**src/rtl/led_pkg.sv**
```systemverilog
// Shared definitions for the LED mode selector: selection width helper and
// the step-direction encodings produced from the two button press pulses.
package led_pkg;

  localparam logic [1:0] STEP_NONE = 2'b00;
  localparam logic [1:0] STEP_NEXT = 2'b01;
  localparam logic [1:0] STEP_PREV = 2'b10;

  function automatic int sel_width(input int n_src);
    return (n_src > 1) ? $clog2(n_src) : 1;
  endfunction

endpackage

```
**src/rtl/led_mode_sel_btn_debounce.sv**
```systemverilog
// Raw push-button conditioning: 2-flop synchroniser, consecutive-cycle
// debouncer and a registered single-cycle pulse on each accepted press.
module btn_debounce #(
  parameter int DEB_CYC = 1000
) (
  input  logic i_clock,
  input  logic i_reset,
  input  logic i_btn,
  output logic o_press
);

  localparam int CNT_W = $clog2(DEB_CYC + 1);

  logic             sync1;
  logic             sync2;
  logic             deb;
  logic             deb_d;
  logic [CNT_W-1:0] cnt;

  always_ff @(posedge i_clock or negedge i_reset) begin
    if (!i_reset) begin
      sync1   <= 1'b0;
      sync2   <= 1'b0;
      deb     <= 1'b0;
      deb_d   <= 1'b0;
      cnt     <= '0;
      o_press <= 1'b0;
    end else begin
      sync1 <= i_btn;
      sync2 <= sync1;
      deb_d <= deb;
      // Only a run of DEB_CYC differing cycles moves the accepted level.
      if (sync2 != deb) begin
        if (cnt == CNT_W'(DEB_CYC - 1)) begin
          deb <= sync2;
          cnt <= '0;
        end else begin
          cnt <= cnt + CNT_W'(1);
        end
      end else begin
        cnt <= '0;
      end
      o_press <= deb & ~deb_d;
    end
  end

endmodule

```
**src/rtl/led_mode_sel.sv**
```systemverilog
// Button-stepped LED source selector with wrap-around selection and a
// blanking window after every change of mode.
module led_mode_sel
  import led_pkg::*;
#(
  parameter int N_LEDS    = 4,
  parameter int N_SRC     = 4,
  parameter int SEL_W     = sel_width(N_SRC),
  parameter int DEB_CYC   = 1000,
  parameter int BLANK_CYC = 8,
  parameter int RESET_SEL = 0
) (
  input  logic                    i_clock,
  input  logic                    i_reset,
  input  logic                    i_btn_next,
  input  logic                    i_btn_prev,
  input  logic [N_SRC*N_LEDS-1:0] i_src_leds,
  output logic [N_LEDS-1:0]       o_leds,
  output logic [SEL_W-1:0]        o_sel,
  output logic                    o_blank
);

  localparam int CNT_W = (BLANK_CYC > 0) ? $clog2(BLANK_CYC + 1) : 1;

  logic              press_next;
  logic              press_prev;
  logic [1:0]        step;
  logic              changed;
  logic [SEL_W-1:0]  sel_nxt;
  logic [CNT_W-1:0]  blank_cnt;
  logic [CNT_W-1:0]  blank_cnt_nxt;
  logic [N_LEDS-1:0] pattern;

  btn_debounce #(.DEB_CYC(DEB_CYC)) u_next (
    .i_clock (i_clock),
    .i_reset (i_reset),
    .i_btn   (i_btn_next),
    .o_press (press_next)
  );

  btn_debounce #(.DEB_CYC(DEB_CYC)) u_prev (
    .i_clock (i_clock),
    .i_reset (i_reset),
    .i_btn   (i_btn_prev),
    .o_press (press_prev)
  );

  assign step = {press_prev, press_next};

  // Simultaneous presses encode as neither direction and cancel out.
  always_comb begin
    sel_nxt = o_sel;
    changed = 1'b0;
    case (step)
      STEP_NEXT: begin
        sel_nxt = (o_sel == SEL_W'(N_SRC - 1)) ? '0 : o_sel + SEL_W'(1);
        changed = 1'b1;
      end
      STEP_PREV: begin
        sel_nxt = (o_sel == '0) ? SEL_W'(N_SRC - 1) : o_sel - SEL_W'(1);
        changed = 1'b1;
      end
      default: begin
        sel_nxt = o_sel;
        changed = 1'b0;
      end
    endcase
  end

  always_comb begin
    blank_cnt_nxt = '0;
    if (changed && (BLANK_CYC > 0)) begin
      blank_cnt_nxt = CNT_W'(BLANK_CYC);
    end else if (blank_cnt != '0) begin
      blank_cnt_nxt = blank_cnt - CNT_W'(1);
    end
  end

  always_comb begin
    pattern = '0;
    for (int k = 0; k < N_SRC; k++) begin
      if (sel_nxt == SEL_W'(k)) begin
        pattern = i_src_leds[k*N_LEDS +: N_LEDS];
      end
    end
  end

  // Outputs are computed from next-state values so they all move on one edge.
  always_ff @(posedge i_clock or negedge i_reset) begin
    if (!i_reset) begin
      o_sel     <= SEL_W'(RESET_SEL);
      blank_cnt <= '0;
      o_blank   <= 1'b0;
      o_leds    <= '0;
    end else begin
      o_sel     <= sel_nxt;
      blank_cnt <= blank_cnt_nxt;
      o_blank   <= (blank_cnt_nxt != '0);
      o_leds    <= (blank_cnt_nxt != '0) ? '0 : pattern;
    end
  end

endmodule

```
**config.mk**
```make
export PLATFORM = ihp-sg13g2
export DESIGN_NAME = led_mode_sel
export DESIGN_NICKNAME = d
export VERILOG_FILES = /design/src/rtl/led_pkg.sv /design/src/rtl/led_mode_sel_btn_debounce.sv /design/src/rtl/led_mode_sel.sv
export SDC_FILE = /design/constraint.sdc
export NUM_CORES = 1
export LEC_CHECK = 0
export BUFFER_PORTS_ARGS = -buffer_cell sg13g2_buf_1
export CORE_MARGIN = 20
export CORE_UTILIZATION = 53
export CTS_BUF_LIST = sg13g2_buf_4
export CTS_CLUSTER_DIAMETER = 80
export DETAILED_ROUTE_END_ITERATION = 6
export HOLD_SLACK_MARGIN = 0.05
export PLACE_DENSITY = 0.86
export SETUP_SLACK_MARGIN = 0.1
export SLEW_MARGIN = 20
export SYNTH_ARGS = -nofsm -noshare
export SYNTH_HDL_FRONTEND = slang
export SYNTH_SLANG_ARGS = --single-unit
```
**constraint.sdc**
```tcl
create_clock -name i_clock -period 1.1 [get_ports i_clock]
set_input_delay 0.11 -clock i_clock [delete_from_list [all_inputs] [get_ports i_clock]]
set_output_delay 0.11 -clock i_clock [all_outputs]
set_load 0.1 [all_outputs]
```
==> results.toml, run 1 <==
[drt]
via_per_inst = 5.667
ant_nets = 0
post-route-drc-count = 0
routed_wl_um = 5242
drt_first_pass_iters = 4
detail_route.wl_per_cell_um = 19.86
vias = 1496
drt_iter0_drc = 81

[clock_network]
cts_tree = "built"
numCtsBuffers = 9
clk_pin_slew_ns = 0.04
h-tree-depth = 3
cts_buffer_depth = 2
clock_latency_ns = 0.23
clockRootBuffer = "buf_4"
clock_sinks = 41

[timing]
drv_fanout = 0
setup_viol = 0
finalCritPeriodShare_pct = 87.65
rsz0062_at_grt = "yes"
tns_ns = 0
fmax_mhz = 1037
skew_ns = 0.003541
slew_violations = 0
period_needed_ns = 0.9642
relSlewSlack_pct = 82.96
worstMarginPinSlew_ns = 0.4273
fin_ws_ns = 0.1358
finalHoldViolations = 0

[cells_and_area]
design_area_um2 = 4101
antenna_cells = 0
drive_gt1_share_pct = 10.61
area_growth_pct = 15.42
seqCellArea_um2 = 2018
nets = 279
fill_cells = 304
multi_input_area_um2 = 1415

[synth]
synth-warning-count = 1
synth_area_leaders = "dfrbpq_1, xnor2_1, a21oi_1, nor2_1, o21ai_1"
synth.distinct_cells = 24
synthCells = 204
syn_area_um2 = 3553
ys_seq_area_share_pct = 56.54
synth_seq_cells = 41
synth_top_area_cell = "dfrbpq_1"
syn_avg_cell_area_um2 = 17.41
synth_ff_type = "dfrbpq_1"
synth_nets = 224
netlist.area_leader.share_pct = 56.54

[worst_setup_path]
crit_chain = "xor2_1, xnor2_1, buf_2, mux2_2, o21ai_1"
crit_fanout = 4
ff2ff_path_depth = 5
critPathArrivalTime_ns = 1.06
crit_type = "flop to flop"
crit_family = "XOR/XNOR gates"
cp_num_buf_inv = 1
start_kind = "flop"
cp_slowest_stage_delay_ns = 0.21
slowest_stage = "dfrbpq_2"
worstSetupPathDepth = 5
cp.required_ns = 1.20
crit_path_end_kind = "flop"

[grt]
grt_first_pass_wirelength_um = 8460
grtUsageTotal_pct = 5.273
grt_pass1_vias = 1478
grt_overflow = 0
grt_max_degree = 9
antenna_found_initial = 0

[worst_hold_path]
hold_path_class = "input port to flop"
holdPathStages = 4

[die]
initial_core_util_pct = 57.59
taps = 0
rows = 20
die_x_um = 121.9
io_pins = 27
die_area_um2 = 14850
core-area_um2 = 6169
die_h_um = 121.9

[placed_design]
placed_area_um2 = 3843
io_buffers = 26
gp_congestion = 0.4726
dp_hpwl_um = 3883
pre_cts_ws_ns = 0.08775

[pwr]
power-per-cell-area_nw_per_um2 = 690.0
power.total_mw = 2.830
p_leak_nw = 148.1
vdd_drop_max_v = 0.006313

[run_status]
status = "finished clean"

[flow_run]
drv_cap = 0
[where the power goes]
part / total, mW / switching, mW / internal (mW)
logic: 0.121 / 0.0767 / 0.0447
registers: 2.05 / 0.0139 / 2.04
clock network: 0.658 / 0.338 / 0.319
total: 2.83 / 0.429 / 2.40
[state kept, by name, indices dropped and copies added (netlist names), 2 cells and up]
name	flops
u_next.cnt	10
blank_cnt	4
o_leds	4
u_prev.cnt	10
o_sel	2
[routing by layer]
layer | wire length, um | up-vias | track usage, %
Metal5 | 0 | - | 0
Metal4 | 94 | 0 | 0
Metal3 | 2347 | 20 | 8.220
Metal2 | 2800 | 640 | 13.50
Metal1 | - | 836 | -
[Yosys cell counts (5+ instances only)]
library cell	number
dfrbpq_1	41
inv_1	21
nor2_1	20
a21oi_1	18
nand2_1	16
o21ai_1	15
xnor2_1	12
nand3_1	10
nand2b_1	8
xor2_1	6
nand4_1	5
nor3_1	5
nor4_1	5
[per-stage QoR]
| stage | util (%) | hold WS, ns | cells |
|---|---|---|---|
| 5_1_grt | 66.47 | 0.1375 | 264 |
| 4_1_cts | 65.71 | 0.1345 | 260 |
| 3_3_place_gp | 62.29 | 0.1845 | 241 |
| 3_5_place_dp | 62.29 | 0.1842 | 241 |
| 6_report | 66.47 | 0.1429 | 264 |
| 2_1_floorplan | - | 0.1422 | 204 |
[path summary, 6_finish.rpt]
check / start / to / slack [ns]
max: u_next.o_press / o_leds[3] / 0.14
min: i_src_leds[4] / o_leds[0] / 0.14
max reg2reg: u_next.o_press / o_leds[3] / 0.14
min reg2reg: u_next.sync1 / u_next.sync2 / 0.19
max in group asynchronous: i_reset / u_next.deb_d / 0.63
min in group asynchronous: i_reset / u_next.cnt[0] / 0.15
[timing repair]
item | 4_1_cts | 5_1_grt
endpoints found under the setup margin | 7 | 14
hold buffers | 2 | 0
gates resized for setup | 0 | 3
setup buffers | 1 | 4
pin swaps | 2 | 5
endpoints found under the hold margin | 2 | 0
[worst reg2reg max path, stage by stage, from the launching register on]
cell and delay (ns):
dfrbpq_2 0.21, xor2_1 0.13, xnor2_1 0.11, buf_2 0.12, mux2_2 0.19, o21ai_1 0.08
[cell usage in the layout (no fill, tap or decap)]
master,synthesis,routed
nand2_1,16,16
dfrbpq_2,0,5
buf_2,0,6
nand3_1,10,10
xor2_1,6,6
nor2_1,20,18
nor4_1,5,5
and2_1,1,1
xnor2_1,12,12
nor2_2,0,2
or2_1,1,1
nand4_1,5,5
and4_1,1,1
and3_1,2,2
or3_1,1,1
nor3_1,5,5
inv_1,21,28
mux2_2,3,3
dlygate4sd3_1,0,2
mux2_1,4,4
nand2b_1,8,8
a21oi_1,18,18
dfrbpq_1,41,36
inv_2,1,1
buf_4,0,11
o21ai_1,15,15
a221oi_1,2,2
buf_1,2,36
nor2b_1,4,4
[area by class of cell]
class | count | share of cell area (%)
clock inverters | 7 | 0.9292
repair buffers | 46 | 9.204
clock buffers | 9 | 3.186
multi-input cells | 139 | 34.51
flip-flops and latches | 41 | 49.20
inverters | 22 | 2.965
[cells by family after synthesis]
family,synth area share (%)
XOR/XNOR,7.354
AO/OA/AOI/OAI,9.244
flip-flops,56.54
buffers and inverters,3.830
multiplexers,3.728
AND/OR/NAND/NOR,19.31
(Power assumes the default switching activity.)
==> inputs of run 2 (changes only) <==
- REMOVE_ABC_BUFFERS: not set -> 1
==> run 2 against run 1 <==
  * Non-clock buffer count rose by 5
  * Final cell count rose by 1.9%
  * Via count rose by 3.7%
  * Clock skew rose by 0.0013 ns
  * Clock power barely moved
  * Combinational power barely moved
  * Wire length rose by 7.6%
  * Largest power group unchanged
  * Design area rose by 2.1%
==> results.toml, run 2 (synthesis results as in run 1) <==
[die]
io_pins = 27
core-area_um2 = 6169
rows = 20
initial_core_util_pct = 57.59
taps = 0
die_x_um = 121.9
die_h_um = 121.9
die_area_um2 = 14850

[cells_and_area]
post-route-util_pct = 67.88
final_common_cell = "buf_1"
drive_gt1_share_pct = 12.64
antenna_cells = 0
biggestRegsByFlops = "u_next.cnt: 10 flops, u_prev.cnt: 10 flops"
nets = 284
area_growth_pct = 17.88
mostFrequentLayoutCells = "buf_1, dfrbpq_1, inv_1, nor2_1, a21oi_1"

[timing]
finalCritPeriodShare_pct = 88.30
setup_viol = 0
relSlewSlack_pct = 83.02
fmax_mhz = 1030
hold_slack_ns = 0.1314
worstMarginPinSlew_ns = 0.4258
skew_ns = 0.004806
fin_ws_ns = 0.1287
rsz0062_at_grt = "yes"
finalHoldViolations = 0
period_needed_ns = 0.9713
slew_violations = 0
drv_fanout = 0

[worst_setup_path]
critPathArrivalTime_ns = 1.07
ff2ff_path_depth = 5
start_kind = "flop"
crit_path_end = "o_leds[2]"
crit_type = "flop to flop"
r2r_slack_ns = 0.13
crit_path_end_kind = "flop"
rr_endpoint = "o_leds[2]"
cp.required_ns = 1.20
crit_fanout = 4
reg2reg_from = "u_prev.o_press"
crit_start = "u_prev.o_press"

[pwr]
p_switching_mw = 0.4324
power_switching_share_pct = 15.24
p_int_mw = 2.404
p_clk_share_pct = 23.3
power.total_mw = 2.836
power_frac_seq_pct = 72.4
p_leak_nw = 146.2
vdd_drop_max_v = 0.01149
comb_power_share_pct = 4.3
power-per-cell-area_nw_per_um2 = 677.3

[grt]
grt_max_degree = 9
globalRoutemetal2Util_pct = 15.88
grt_util_metal3_pct = 8.095
grt_first_pass_wirelength_um = 9230
top_usage_layer = "Metal2"
antenna_found_initial = 0
grtUsageTotal_pct = 5.754
grt_overflow = 0
use_metal4_pct = 0
grt_pass1_vias = 1528

[drt]
post-route-drc-count = 0
drt_first_pass_iters = 4
ant_nets = 0
vias = 1552
via_per_inst = 5.770
routed_wl_um = 5643
drt_iter0_drc = 53
detail_route.wl_per_cell_um = 20.98

[run_status]
status = "finished clean"

[clock_network]
clock_sinks = 41
cts_buffer_depth = 2
cts_tree = "built"
numCtsBuffers = 9
clk_pin_slew_ns = 0.04
clockRootBuffer = "buf_4"
clock_latency_ns = 0.23
h-tree-depth = 3

[placed_design]
io_buffers = 26
dp_hpwl_um = 4097
gp_congestion = 0.4707
pre_cts_ws_ns = 0.04694

[worst_hold_path]
hold_path_class = "input port to flop"

[flow_run]
drv_cap = 0
==> run 2: changes by cell type in the layout (fill, tap and decap cells not counted), sizes merged <==
cell and change:
buf +5
==> run 2: power groups by stage <==
stage	sequential (mW)	clock (mW)	combinational (mW)
after detailed placement	2.07	0	0.118
after CTS	2.05	0.678	0.123
after global routing	2.05	0.739	0.136
final	2.05	0.661	0.122
after global placement	2.07	0	0.116
after floorplan	2.10	0	0.0366
==> run 2: worst max-delay path, cell delays in order (launching register included) <==
cell and delay, ns:
dfrbpq_2 0.20, xor2_1 0.15, xnor2_1 0.12, buf_2 0.12
mux2_2 0.19, o21ai_1 0.07
==> run 2: how the worst min path moves through the flow <==
stage	start	end	slack, ns	cells past startpoint
global placement	u_next.sync1	u_next.sync2	0.18	0
floorplan	i_btn_next	u_next.sync1	0.14	0
detailed placement	u_prev.sync1	u_prev.sync2	0.18	0
CTS	i_src_leds[4]	o_leds[0]	0.12	4
global route	i_src_leds[1]	o_leds[1]	0.12	4
finish	i_src_leds[4]	o_leds[0]	0.13	4
==> run 2: cell type report <==
cell class,instances,area (um^2)
fillers,290,1981
clock inverters,7,38.10
inverters,22,121.6
flip-flops and latches,41,2019
multi-input cells,139,1439
clock buffers,9,130.6
repair buffers,51,439.1
==> run 2: metrics by stage <==
| step | instance area (um^2) | std cells | setup TNS [ns] |
|---|---|---|---|
| after floorplan | 3538 | 202 | -0.9736 |
| after detailed placement | 3856 | 243 | 0 |
| after CTS | 4106 | 265 | 0 |
| after global routing | 4188 | 269 | 0 |
| final | 4188 | 269 | 0 |
| after global placement | 3856 | 243 | 0 |
==> run 2: per-layer routing <==
| metal | share of wire (%) | routed length (um) | vias to the layer above |
|---|---|---|---|
| Metal1 | - | - | 847 |
| Metal2 | 56 | 3166 | 689 |
| Metal3 | 42 | 2384 | 16 |
| Metal4 | 1.6 | 92 | 0 |
| Metal5 | 0 | 0 | - |
==> run 2: what timing repair did <==
action                                  CTS  global route
hold buffers                              2             0
cloned                                    0             0
resized for setup                         2            15
endpoints found under the setup margin   13            16
pin swaps                                 4             3
hold endpoints to repair                  2             0
setup buffers                             4             4
==> inputs of run 3 (changes only) <==
- CELL_PAD_IN_SITES_DETAIL_PLACEMENT: not set -> 1
- CELL_PAD_IN_SITES_GLOBAL_PLACEMENT: not set -> 1
- CORE_UTILIZATION: 53 -> 46
- CTS_BUF_LIST: sg13g2_buf_4 -> sg13g2_buf_8 sg13g2_buf_16
- PLACE_DENSITY: 0.86 -> 0.88
- clock period: 1.1 -> 1 ns (I/O delays scaled with it)
==> run 3 against run 2 <==
  * Power rose by 26%
  * Largest power group unchanged
  * Via count rose by 14%
  * Combinational power rose by 36%
  * Utilization fell by 4.3 points
  * Highest routed layer unchanged
==> results.toml, run 3 (synthesis results as in run 1) <==
[run_status]
status = "finished clean"

[clock_network]
h-tree-depth = 3
clock_latency_ns = 0.17
clock_sinks = 41
cts_buffer_depth = 2
cts_tree = "built"
clk_pin_slew_ns = 0.03
clockRootBuffer = "buf_8"
numCtsBuffers = 9

[grt]
antenna_found_initial = 0
grt_pass1_vias = 1737
grtUsageTotal_pct = 6.420
grt_max_degree = 9
grt_first_pass_wirelength_um = 11300
grt_overflow = 0

[worst_setup_path]
crit_fanout = 4
cp.required_ns = 1.05
start_kind = "flop"
slowest_stage = "dfrbpq_2"
critPathArrivalTime_ns = 1.03
cp_slowest_stage_delay_ns = 0.19
cp_num_buf_inv = 1
crit_path_end_kind = "flop"
crit_chain = "xor2_1, xnor2_1, buf_4, mux2_2, o21ai_1"
crit_family = "XOR/XNOR gates"
crit_type = "flop to flop"

[cells_and_area]
biggestRegsByFlops = "u_next.cnt: 10 flops, u_prev.cnt: 10 flops"
nets = 309
design_area_um2 = 4618
fill_cells = 469
area_growth_pct = 29.98
antenna_cells = 0
drive_gt1_share_pct = 24.15
instances_no_fill = 294
mostFrequentLayoutCells = "buf_1, inv_1, dfrbpq_1, buf_2, nor2_1"
final_common_cell = "buf_1"
post-route-util_pct = 63.56

[timing]
fin_ws_ns = 0.02009
fmax_mhz = 1021
drv_fanout = 0
hold_slack_ns = 0.1770
tns_ns = 0
period_needed_ns = 0.9799
worstMarginPinSlew_ns = 0.2230
rsz0062_at_grt = "yes"
relSlewSlack_pct = 91.11
finalCritPeriodShare_pct = 97.99
finalHoldViolations = 0
slew_violations = 0
setup_viol = 0
skew_ns = 0.003027

[placed_design]
pre_cts_ws_ns = -0.02072
place_inst = 254
placed_area_um2 = 3977
gp_congestion = 0.4801
dp_hpwl_um = 4772
io_buffers = 26

[die]
die_area_um2 = 16350
io_pins = 27
initial_core_util_pct = 48.90
die_x_um = 127.9
taps = 0
die_h_um = 127.9
core-area_um2 = 7265
rows = 22

[pwr]
p_leak_nw = 160.0
power.total_mw = 3.563
power-per-cell-area_nw_per_um2 = 771.5
vdd_drop_max_v = 0.006767

[drt]
vias = 1771
routed_wl_um = 7748
drt_iter0_drc = 103
ant_nets = 0
post-route-drc-count = 0
detail_route.wl_per_cell_um = 26.35
drt_first_pass_iters = 4
via_per_inst = 6.024

[flow_run]
drv_cap = 0

[worst_hold_path]
hold_path_class = "input port to flop"
==> run 3: cell types whose count changed in the layout (fill, tap and decap cells not counted), moves of 7 or more <==
cell      change
buf_1         +8
buf_4         -7
dfrbpq_1      -8
buf_2        +13
dfrbpq_2      +8
buf_8        +11
==> run 3: tightest hold or removal path, stage by stage <==
cell and delay [ns]:
buf_1 0.05, inv_1 0.03, mux2_1 0.09, o21ai_1 0.05
==> run 3: power breakdown <==
part	total (mW)	switching [mW]	internal, mW
Combinational	0.166	0.0960	0.0703
Clock	1.13	0.445	0.682
Sequential	2.27	0.0151	2.25
Total	3.56	0.557	3.01
==> run 3: area by class of cell <==
cell class	count	area, um^2	area share (%)
inverter	22	125.2	2.711
sequential	41	2034	44.05
timing repair buffer	76	691.3	14.97
clock buffer	9	212.3	4.597
multi-input combinational	139	1517	32.85
clock inverter	7	38.10	0.8251
==> run 3: path summary, 6_finish.rpt <==
path | startpoint | end | slack (ns) | cells past startpoint
setup / recovery | u_next.o_press | o_leds[1] | 0.02 | 5
hold / removal | i_src_leds[4] | o_leds[0] | 0.18 | 4
max in group asynchronous | i_reset | o_sel[0] | 0.51 | 3
min in group asynchronous | i_reset | u_next.sync1 | 0.25 | 1
hold reg to reg | u_next.sync1 | u_next.sync2 | 0.19 | 0
setup reg to reg | u_next.o_press | o_leds[1] | 0.02 | 5
==> run 3: per-layer routing <==
layer | global-route usage, % | up-vias | wire length (um)
Metal5 | 0 | - | 0
Metal4 | 0.1460 | 0 | 141
Metal3 | 8.544 | 32 | 2989
Metal2 | 18.25 | 840 | 4617
Metal1 | - | 899 | -
==> run 3: what timing repair did <==
item                                   CTS  global route
endpoints found under the hold margin    2             0
cloned                                   0             0
hold buffers                             2             0
resized for setup                        8            36
setup buffers                            9            13
setup endpoints to repair               18            19
pin swaps                               10            20
